==> config.mk <==
export PLATFORM = ihp-sg13g2
export DESIGN_NAME = fdc_stim_nco
export DESIGN_NICKNAME = d
export VERILOG_FILES = /design/src/rtl/fdc_stim_nco.sv
export SDC_FILE = /design/constraint.sdc
export NUM_CORES = 1
export LEC_CHECK = 0
export BUFFER_PORTS_ARGS = -buffer_cell sg13g2_buf_2
export CAP_MARGIN = 20
export CORE_MARGIN = 20
export CORE_UTILIZATION = 34
export CTS_BUF_LIST = sg13g2_buf_4 sg13g2_buf_8
export CTS_CLUSTER_SIZE = 8
export DETAILED_ROUTE_END_ITERATION = 16
export SYNTH_ARGS = -nofsm -noshare
export SYNTH_HDL_FRONTEND = slang
export SYNTH_SLANG_ARGS = --single-unit
export TNS_END_PERCENT = 50
==> constraint.sdc <==
create_clock -name clk -period 1.55 [get_ports clk]
set_input_delay 0.2325 -clock clk [delete_from_list [all_inputs] [get_ports clk]]
set_output_delay 0.2325 -clock clk [all_outputs]
set_load 0.005 [all_outputs]
==> src/rtl/fdc_stim_nco.sv <==
// Square-wave NCO stimulus for the FDC. It generates a VCO-like output and a 50% reference gate.
// Optional auto-sweep of the FCW at window edges is enabled by defining FDC_NCO_SWEEP_EN.
module fdc_stim_nco #(
  parameter int unsigned ACC_W   = 16,
  parameter int unsigned FCW_W   = 8,
  parameter int unsigned REF_DIV = 256
) (
  input  logic             clk,
  input  logic             rst_n,
  input  logic             run,
  input  logic [FCW_W-1:0] fcw_in,
  input  logic             fcw_valid,
  output logic             fcw_ready,
  input  logic             sweep_en,
  output logic             vco_out,
  output logic             ref_out,
  output logic             win_edge,
  output logic [FCW_W-1:0] fcw_cur
);

  localparam int unsigned CntW = (REF_DIV > 2) ? $clog2(REF_DIV) : 1;
  localparam logic [CntW-1:0] RefLast = CntW'(REF_DIV - 1);

  typedef enum logic [0:0] {StIdle, StRun} state_e;

  state_e           state_q;
  logic [ACC_W-1:0] acc_q;
  logic [CntW-1:0]  ref_cnt_q;
  logic             vco_q;
  logic             ref_q;
  logic             win_q;
  logic [FCW_W-1:0] fcw_cur_q;
  logic [FCW_W-1:0] fcw_cur_d;
  logic [FCW_W-1:0] pend_q;
  logic             pending_q;

  logic active;
  logic ref_wrap;
  logic win_hit;
  logic take;
  logic commit;

  assign active   = (state_q == StRun) && run;
  assign ref_wrap = (ref_cnt_q == RefLast);
  // The window edge is the wrap that drives ref_out from 0 to 1.
  assign win_hit  = active && ref_wrap && !ref_q;
  assign take     = fcw_valid && !pending_q;
  // In idle there is no window to protect, so a pending word is committed at once.
  assign commit   = pending_q && ((state_q == StIdle) || win_hit);

`ifdef FDC_NCO_SWEEP_EN
  always_comb begin
    fcw_cur_d = fcw_cur_q;
    if (commit) begin
      fcw_cur_d = pend_q;
    end else if (win_hit && sweep_en) begin
      // Zero is skipped so the sweep never parks the output at DC.
      fcw_cur_d = (fcw_cur_q == {FCW_W{1'b1}}) ? FCW_W'(1) : fcw_cur_q + FCW_W'(1);
    end
  end
`else
  logic unused_sweep_en;
  assign unused_sweep_en = sweep_en;

  always_comb begin
    fcw_cur_d = fcw_cur_q;
    if (commit) begin
      fcw_cur_d = pend_q;
    end
  end
`endif

  always_ff @(posedge clk or negedge rst_n) begin
    if (!rst_n) begin
      state_q   <= StIdle;
      acc_q     <= '0;
      ref_cnt_q <= '0;
      vco_q     <= 1'b0;
      ref_q     <= 1'b0;
      win_q     <= 1'b0;
      fcw_cur_q <= '0;
      pend_q    <= '0;
      pending_q <= 1'b0;
    end else begin
      fcw_cur_q <= fcw_cur_d;

      if (take) begin
        pend_q    <= fcw_in;
        pending_q <= 1'b1;
      end else if (commit) begin
        pending_q <= 1'b0;
      end

      unique case (state_q)
        StIdle: begin
          if (run) state_q <= StRun;
        end
        StRun: begin
          if (!run) state_q <= StIdle;
        end
        default: state_q <= StIdle;
      endcase

      if (active) begin
        acc_q     <= acc_q + ACC_W'(fcw_cur_q);
        vco_q     <= acc_q[ACC_W-1];
        ref_cnt_q <= ref_wrap ? '0 : ref_cnt_q + CntW'(1);
        if (ref_wrap) ref_q <= ~ref_q;
        win_q     <= win_hit;
      end else begin
        acc_q     <= '0;
        vco_q     <= 1'b0;
        ref_cnt_q <= '0;
        ref_q     <= 1'b0;
        win_q     <= 1'b0;
      end
    end
  end

  assign fcw_ready = !pending_q;
  assign vco_out   = vco_q;
  assign ref_out   = ref_q;
  assign win_edge  = win_q;
  assign fcw_cur   = fcw_cur_q;

endmodule

# After elaboration in Yosys (flattened, before gate mapping)
# Index checks and enable logic that the tools add are counted.
classes:
  n_addsub: 2
  eq_ne: 2
  muxes: 10
  bitwise_logic: 2
  n_reduce_logical: 9
ops:
  columns: ["operator", "count"]
  rows:
  - ["16-bit by 8-bit adder with 16-bit output", 1]
  - ["16-bit two-way mux", 1]
  - ["8-bit two-way mux", 2]
  - ["8-bit by 1-bit adder with 8-bit output, second input constant", 1]
  - ["8-bit equality test, second input constant", 1]
  - ["1-bit two-way mux", 7]
  - ["1-bit logical AND", 5]
  - ["1-bit logical NOT", 2]
  - ["2-bit by 1-bit != test with 1-bit output, second input constant", 1]
  - ["1-bit inverter", 2]
  - ["2-bit nonzero test", 1]
  - ["1-bit logical OR", 1]
word_totals:
  ff_bits: 45
  inputBits: 13
  out_inout_bits: 12
  elab_cells: 34

# Longest topological paths before layout
# Gate-level depths: netlist of the first run.
logic_depth:
  ltp_word: 7
  mapped_depth: 7
  depth_no_buf: 6

# Least setup slack after synthesis of the first run
# No wires, ideal clock.
synth_timing:
  path_kind: "register to register"
  from: "register fcw_cur_q[0], in the netlist fcw_cur[0]"
  to: "register acc_q[9]"
  setup_time_ps: 122
  arrival_ps: 1082
  path_slack_ps: 347
  stages_incl_launch_ff: 8
  path_buffers: 1
  cell_sequence: "dfrbpq_1 > nand3_1 > a21oi_2 > a221oi_1 > a21o_1 > buf_8 > a21oi_2 > mux2_1"
synth_via:
  elab_chain_cells: 2
synth_rtl:
  columns: ["item", "line", "source"]
  rows:
  - ["from (decl)", "32", "logic [FCW_W-1:0] fcw_cur_q;"]
  - ["from (signal assigned)", "85", "fcw_cur_q <= fcw_cur_d;"]
  - ["16-bit by 8-bit adder with 16-bit output", "105", "acc_q <= acc_q + ACC_W'(fcw_cur_q);"]
  - ["16-bit two-way mux", "104", "if (active) begin"]
  - ["to (signal assigned)", "105", null]
  - ["to (decl)", "27", "logic [ACC_W-1:0] acc_q;"]
# Every way passes these cells.
# A chain may end at the register's enable or synchronous reset.

# Worst setup path in the final report of the first run
layout_timing:
  from: "register ref_cnt_q[3]"
  to: "register fcw_cur_q[6], in the netlist fcw_cur[6]"
layout_via:
  elab_chain_cells: 5
layout_rtl:
  columns: ["item", "line", "source"]
  rows:
  - ["from (decl)", "28", "logic [CntW-1:0] ref_cnt_q;"]
  - ["from (signal assigned)", "107", "ref_cnt_q <= ref_wrap ? '0 : ref_cnt_q + CntW'(1);"]
  - ["8-bit equality test", "44", "assign ref_wrap = (ref_cnt_q == RefLast);"]
  - ["1-bit logical AND (2 in a row)", "46", "assign win_hit = active && ref_wrap && !ref_q;"]
  - ["1-bit logical OR", "49", "assign commit = pending_q && ((state_q == StIdle) || win_hit);"]
  - ["1-bit logical AND", "49", null]
# Every way passes these cells.

==> metrics.csv, run 1 <==
metric,value,unit
Syn Std Cell Area,4100,um2
largest area contributor in the netlist,dfrbpq_1,
Pre-antenna DRT Iters,4,
Die Y,150,um
Antenna Diode Count,0,
die width,150,um
root buffer cell,buf_4,
I/O pins,25,
WL final,5870,um
die footprint,22400,um2
syn_area_per_cell,18.8,um2
Clock Latency Late Sink,0.23,ns
critical path startpoint,ref_cnt_q[3],
most common cell in the synthesized netlist,dfrbpq_1,
First DRT Iteration DRCs,52,
r2r setup slk,0.24,ns
Routed wire per std cell,22.2,um
Metal2 Routed Length,3030,um
Slew @ Worst Pin,0.245,ns
highest clock rate,761,MHz
DP HPWL,4520,um
skew final,0.00432,ns
CP Launch Type,register,
Max VDD drop,7.79,mV
Std-Cell Rows,28,
synth unique cells,25,
Max-cap violations,0,
Metal3 WL,2790,um
Antenna Nets Post-Route,0,
Post-Syn Instances,218,
Synth Warn #,1,
Final Wtd Congestion,0.501,
fin. max-slew vios,0,
Worst EP required,1.67,ns
port buffer count,23,
Synth Flop Type,dfrbpq_1,
initial antenna violation count,0,
Synthesized Nets,231,
CTS tree,done,
pre-CTS setup slack,0.133,ns
crit path to,fcw_cur[6],
outcome,completed,
clk buf depth,2,
final period utilization,0.848,
kind of critical path,register to register,
DR DRC count,0,
RSZ-0062 raised after global routing,false,
Metal4 WL,52,um
largest cells by area after synthesis,"dfrbpq_1 (54%), mux2_1 (11%), nor2_1 (5.0%), xnor2_1 (4.6%), nand3_1 (3.8%)",
setup tns final,0,ns
Synth top cells by count,"dfrbpq_1 (45), nor2_1 (28), mux2_1 (25)",
pwr/cell area,673,nW/um2
Worst R2R End,fcw_cur[6],
CTS Sinks,45,
largest net degree at the start of global routing,9,
vias in the first global route,1591,
Reg2Reg Depth,7,
cts bufs inserted,9,
Hold Path Class,primary input to register,
Yosys top cell area share,0.538,
CP endpoint kind,register,
GRT Total Usage,0.0390,
Synth Register Bits,45,
hold depth,1,
post-route setup slack,0.236,ns
total congestion overflow,0,
Setup Viol. Count Final,0,
starting density of the core,0.354,
CTS H-tree lvls,3,
R2R Path Start,ref_cnt_q[3],
Worst slew margin,0.902,
# Taps,0,
post-route minimum period,1.31,ns
"Seq/Total Area, Yosys",0.538,
Final Net Count,276,
worst path arrival time,1.43,ns
share of layout cells above drive strength 1,0.167,
Core Box Area,11600,um2
Leak,0.462,uW
"CTS clk-pin slew, worst paths",0.04,ns
Via density,5.84,
filler cell count,729,
final hold violations,0,
max-fanout violation count,0,
CP Max Fanout,3,
CTS Hold Bufs,0,
Via Count,1542,
Area growth syn-to-layout,10.1,%
first-pass GRT wire length,9480,um
-- worst min-delay path by stage --
stage,startpoint,endpoint,slack (ns)
after global routing,run,state_q,0.08
after floorplan,acc_q[15],vco_out,0.26
after CTS,run,state_q,0.09
after global placement,acc_q[15],vco_out,0.28
final,run,state_q,0.11
after detailed placement,acc_q[15],vco_out,0.28
-- cell type report --
cell class / count / area, um2 / area share
Clock buffer: 9 / 131 / 0.0290
Inverter: 9 / 49.0 / 0.0109
Multi-Input combinational cell: 156 / 1750 / 0.389
Clock inverter: 3 / 16.3 / 0.00362
Timing Repair Buffer: 42 / 357 / 0.0792
Sequential cell: 45 / 2200 / 0.489
-- worst max-delay path, cell delays in order, from the launching register on --
cell	delay (ns)
dfrbpq_1	0.21
nand3_1	0.11
or4_1	0.22
or2_1	0.13
o21ai_1	0.20
nand2_2	0.09
buf_2	0.11
mux2_1	0.13
-- metal layers --
layer   share of wire  vias up  GRT usage
Metal1              -      869          -
Metal2           0.52      656     0.0893
Metal3           0.47       17     0.0687
Metal4         0.0089        0          0
Metal5              0        -          0
-- repair_timing --
item	4_1_cts	5_1_grt
resized for setup	0	0
setup buffers	0	2
endpoints found under the setup margin	0	4
-- kinds of logic after synthesis --
| kind of cell | count (synthesis) | share of synthesized area |
|---|---|---|
| buffers and inverters | 17 | 0.0341 |
| muxes | 25 | 0.111 |
| and+or+nand+nor | 85 | 0.177 |
| AOI/OAI and AO/OA | 28 | 0.0762 |
| DFF | 45 | 0.538 |
| xor gates and xnor gates | 18 | 0.0638 |
-- through the flow --
| step | instance area (um2) | total power [uW] | hold slack, ns | util | cells |
|---|---|---|---|---|---|
| CTS | 4490 | 3060 | 0.0950 | 0.387 | 262 |
| finish | 4510 | 3030 | 0.106 | 0.389 | 264 |
| detailed placement | 4340 | 2590 | 0.281 | 0.375 | 250 |
| global route | 4510 | 3180 | 0.0829 | 0.389 | 264 |
| floorplan | 4100 | 2410 | 0.265 | - | 218 |
| global placement | 4340 | 2560 | 0.279 | 0.375 | 250 |
-- sequential cells by signal, summed over array words and instances, names as in the netlist --
signal / flops
pend_q: 8
ref_cnt_q: 8
fcw_cur: 8
acc_q: 16
vco_out: 1
win_edge: 1
pending_q: 1
ref_out: 1
state_q: 1
-- power breakdown --
group | total, uW | internal [uW] | switching [uW]
combinational | 600 | 315 | 284
sequential | 1970 | 1820 | 143
clock | 467 | 219 | 248
-- cell usage in the layout, fill, tap and decap left out --
cell	count
a21o_1	1
a21oi_1	12
a21oi_2	8
a221oi_1	2
and2_1	11
and3_1	3
buf_1	16
buf_2	25
buf_4	10
dfrbpq_1	45
inv_1	12
mux2_1	25
nand2_1	11
nand2_2	1
nand2b_1	1
nand3_1	17
nand4_1	2
nor2_1	28
nor2b_1	2
nor3_1	3
o21ai_1	5
or2_1	4
or3_1	1
or4_1	1
xnor2_1	13
xor2_1	5
(Power assumes the default switching activity.)
==> run 2: changes to the inputs <==
==> constraint.sdc (replaced) <==
create_clock -name clk -period 1.2 [get_ports clk]
set_input_delay 0.18 -clock clk [delete_from_list [all_inputs] [get_ports clk]]
set_output_delay 0.18 -clock clk [all_outputs]
set_load 0.005 [all_outputs]
==> run 2 against run 1 <==
Net effect: the run now ends with negative setup slack unresolved; critical endpoint is now fcw_cur[2]; fmax up 7.4%; clock-buffer cell count did not move; register-to-register slack got worse by 0.26 ns; critical path depth grew 1; first-iteration DRC count fell by 15%; largest cell class unchanged.
==> metrics.csv, run 2 (synthesized netlist as in run 1, its figures left out) <==
metric,value,unit
Final Net Count,299,
DR DRC count,0,
CTS Sinks,45,
port buffer count,23,
R2R Path Start,ref_cnt_q[4],
Hold Path Class,primary input to register,
RSZ-0062 raised after global routing,true,
Hold Path End,state_q,
vias in the first global route,1734,
highest clock rate,817,MHz
most frequent cells in the layout,"dfrbpq_1 (42), buf_1 (33), buf_2 (30)",
initial antenna violation count,0,
fin. max-slew vios,0,
die width,150,um
CTS tree,done,
skew final,0.00520,ns
"slowest stage cell, crit path",or4_1,
Core Box Area,11600,um2
kind of critical path,register to register,
"most common cell after layout, fill and taps aside",dfrbpq_1,
Slew @ Worst Pin,0.216,ns
clk buf depth,2,
starting density of the core,0.354,
cts bufs inserted,9,
"CTS clk-pin slew, worst paths",0.04,ns
CTS Hold Bufs,0,
die footprint,22400,um2
Setup Viol. Count Final,8,
r2r setup slk,-0.02,ns
Antenna Diode Count,0,
CTS H-tree lvls,3,
max-fanout violation count,0,
internal power,3120,uW
Pre-antenna DRT Iters,4,
Hold Path Origin,run,
failing checks,negative setup slack,
pre-CTS setup slack,-0.0351,ns
Worst slew margin,0.914,
CP endpoint kind,register,
Via Count,1547,
share of layout cells above drive strength 1,0.199,
slowest cell delay on critical path,0.19,ns
Max-cap violations,0,
Sw Ratio,0.221,
Routed wire per std cell,20.2,um
final period utilization,1.02,
post-route minimum period,1.22,ns
final hold violations,0,
First DRT Iteration DRCs,44,
Leak,0.451,uW
switching power,882,uW
Reg2Reg Depth,8,
Layout Cells excl Fill,287,
Via density,5.39,
CP Launch Type,register,
Metal3 WL,2810,um
first-pass GRT wire length,9720,um
Worst R2R End,fcw_cur[2],
Metal2 Routed Length,2960,um
Clock Latency Late Sink,0.23,ns
Die Y,150,um
Worst EP required,1.31,ns
total congestion overflow,0,
DP HPWL,4450,um
sequential fraction of design power,0.622,
GRT Total Usage,0.0388,
CP Max Fanout,8,
I/O pins,25,
worst path arrival time,1.34,ns
Clk pwr share,0.150,
post-route setup slack,-0.0238,ns
Cells after DPL,273,
Crit path buffers/inverters,2,
Area growth syn-to-layout,15.3,%
Final Wtd Congestion,0.498,
WL final,5800,um
Top reg by flops,acc_q,
Std-Cell Rows,28,
final hold slack,0.0624,ns
# Taps,0,
root buffer cell,buf_4,
Comb pwr share,0.228,
Metal4 WL,36,um
crit-path cells,"nand3_1, or4_1, or2_1, o21ai_1, buf_2, nand2_2, buf_8, mux2_1",
hold depth,1,
largest net degree at the start of global routing,9,
Antenna Nets Post-Route,0,
max reg flops,16,
outcome,"complete, but fails checks",
CP top delay family,simple AND/OR/NAND/NOR gates,
Max VDD drop,12.1,mV
pwr/cell area,847,nW/um2
-- run 2: cell types whose count changed in the layout (fill, tap and decap cells not counted), sizes merged --
cell  before  now
buf       51   74
-- run 2: timing repair --
action,CTS,global route
hold endpoints to repair,0,0
pin swaps,3,2
gates resized for setup,0,9
setup endpoints to repair,8,19
setup buffers,0,2
-- run 2: area by class of cell --
class,count,area (um2)
Fill cell,720,6860
Sequential cell,45,2210
Multi-Input combinational cell,156,1770
Timing Repair Buffer,65,550
Clock buffer,9,131
Inverter,9,49.0
Clock inverter,3,16.3
-- run 2: power groups by stage --
stage / Combinational [uW] / Clock (uW) / Sequential (uW)
floorplan: 590 / 0 / 2520
global placement: 883 / 0 / 2500
detailed placement: 906 / 0 / 2510
CTS: 908 / 620 / 2490
global route: 1010 / 670 / 2510
finish: 910 / 602 / 2490
-- run 2: how the worst max path moves through the flow --
| stage | startpoint | to | slack (ns) | depth (start not counted) |
|---|---|---|---|---|
| floorplan | fcw_cur[0] | acc_q[9] | 0.008 | 7 |
| global placement | ref_cnt_q[4] | fcw_cur[7] | 0.001 | 8 |
| detailed placement | ref_cnt_q[3] | fcw_cur[2] | -0.04 | 8 |
| CTS | ref_cnt_q[4] | fcw_cur[2] | -0.03 | 8 |
| global route | ref_cnt_q[2] | fcw_cur[2] | -0.14 | 8 |
| finish | ref_cnt_q[4] | fcw_cur[2] | -0.02 | 8 |
-- run 2: worst register-to-register path, stage by stage, from the launching register on --
cell	delay, ns
dfrbpq_1	0.18
nand3_1	0.10
or4_1	0.19
or2_1	0.12
o21ai_1	0.11
buf_2	0.12
nand2_2	0.06
buf_8	0.10
mux2_1	0.13
-- run 2: layer usage --
| layer | vias to the layer above | global-route usage | share of wire |
|---|---|---|---|
| Metal5 | - | 0 | 0 |
| Metal4 | 0 | 0 | 0.0062 |
| Metal3 | 8 | 0.0707 | 0.48 |
| Metal2 | 630 | 0.0860 | 0.51 |
| Metal1 | 909 | - | - |
-- run 2: through the flow --
step | area, um2 | util | setup TNS [ns] | total power (uW)
after global routing | 4720 | 0.408 | -1.10 | 4190
after floorplan | 4100 | - | 0 | 3110
final | 4720 | 0.408 | -0.151 | 4000
after global placement | 4540 | 0.392 | 0 | 3390
after detailed placement | 4540 | 0.392 | -0.245 | 3420
after CTS | 4680 | 0.404 | -0.187 | 4020
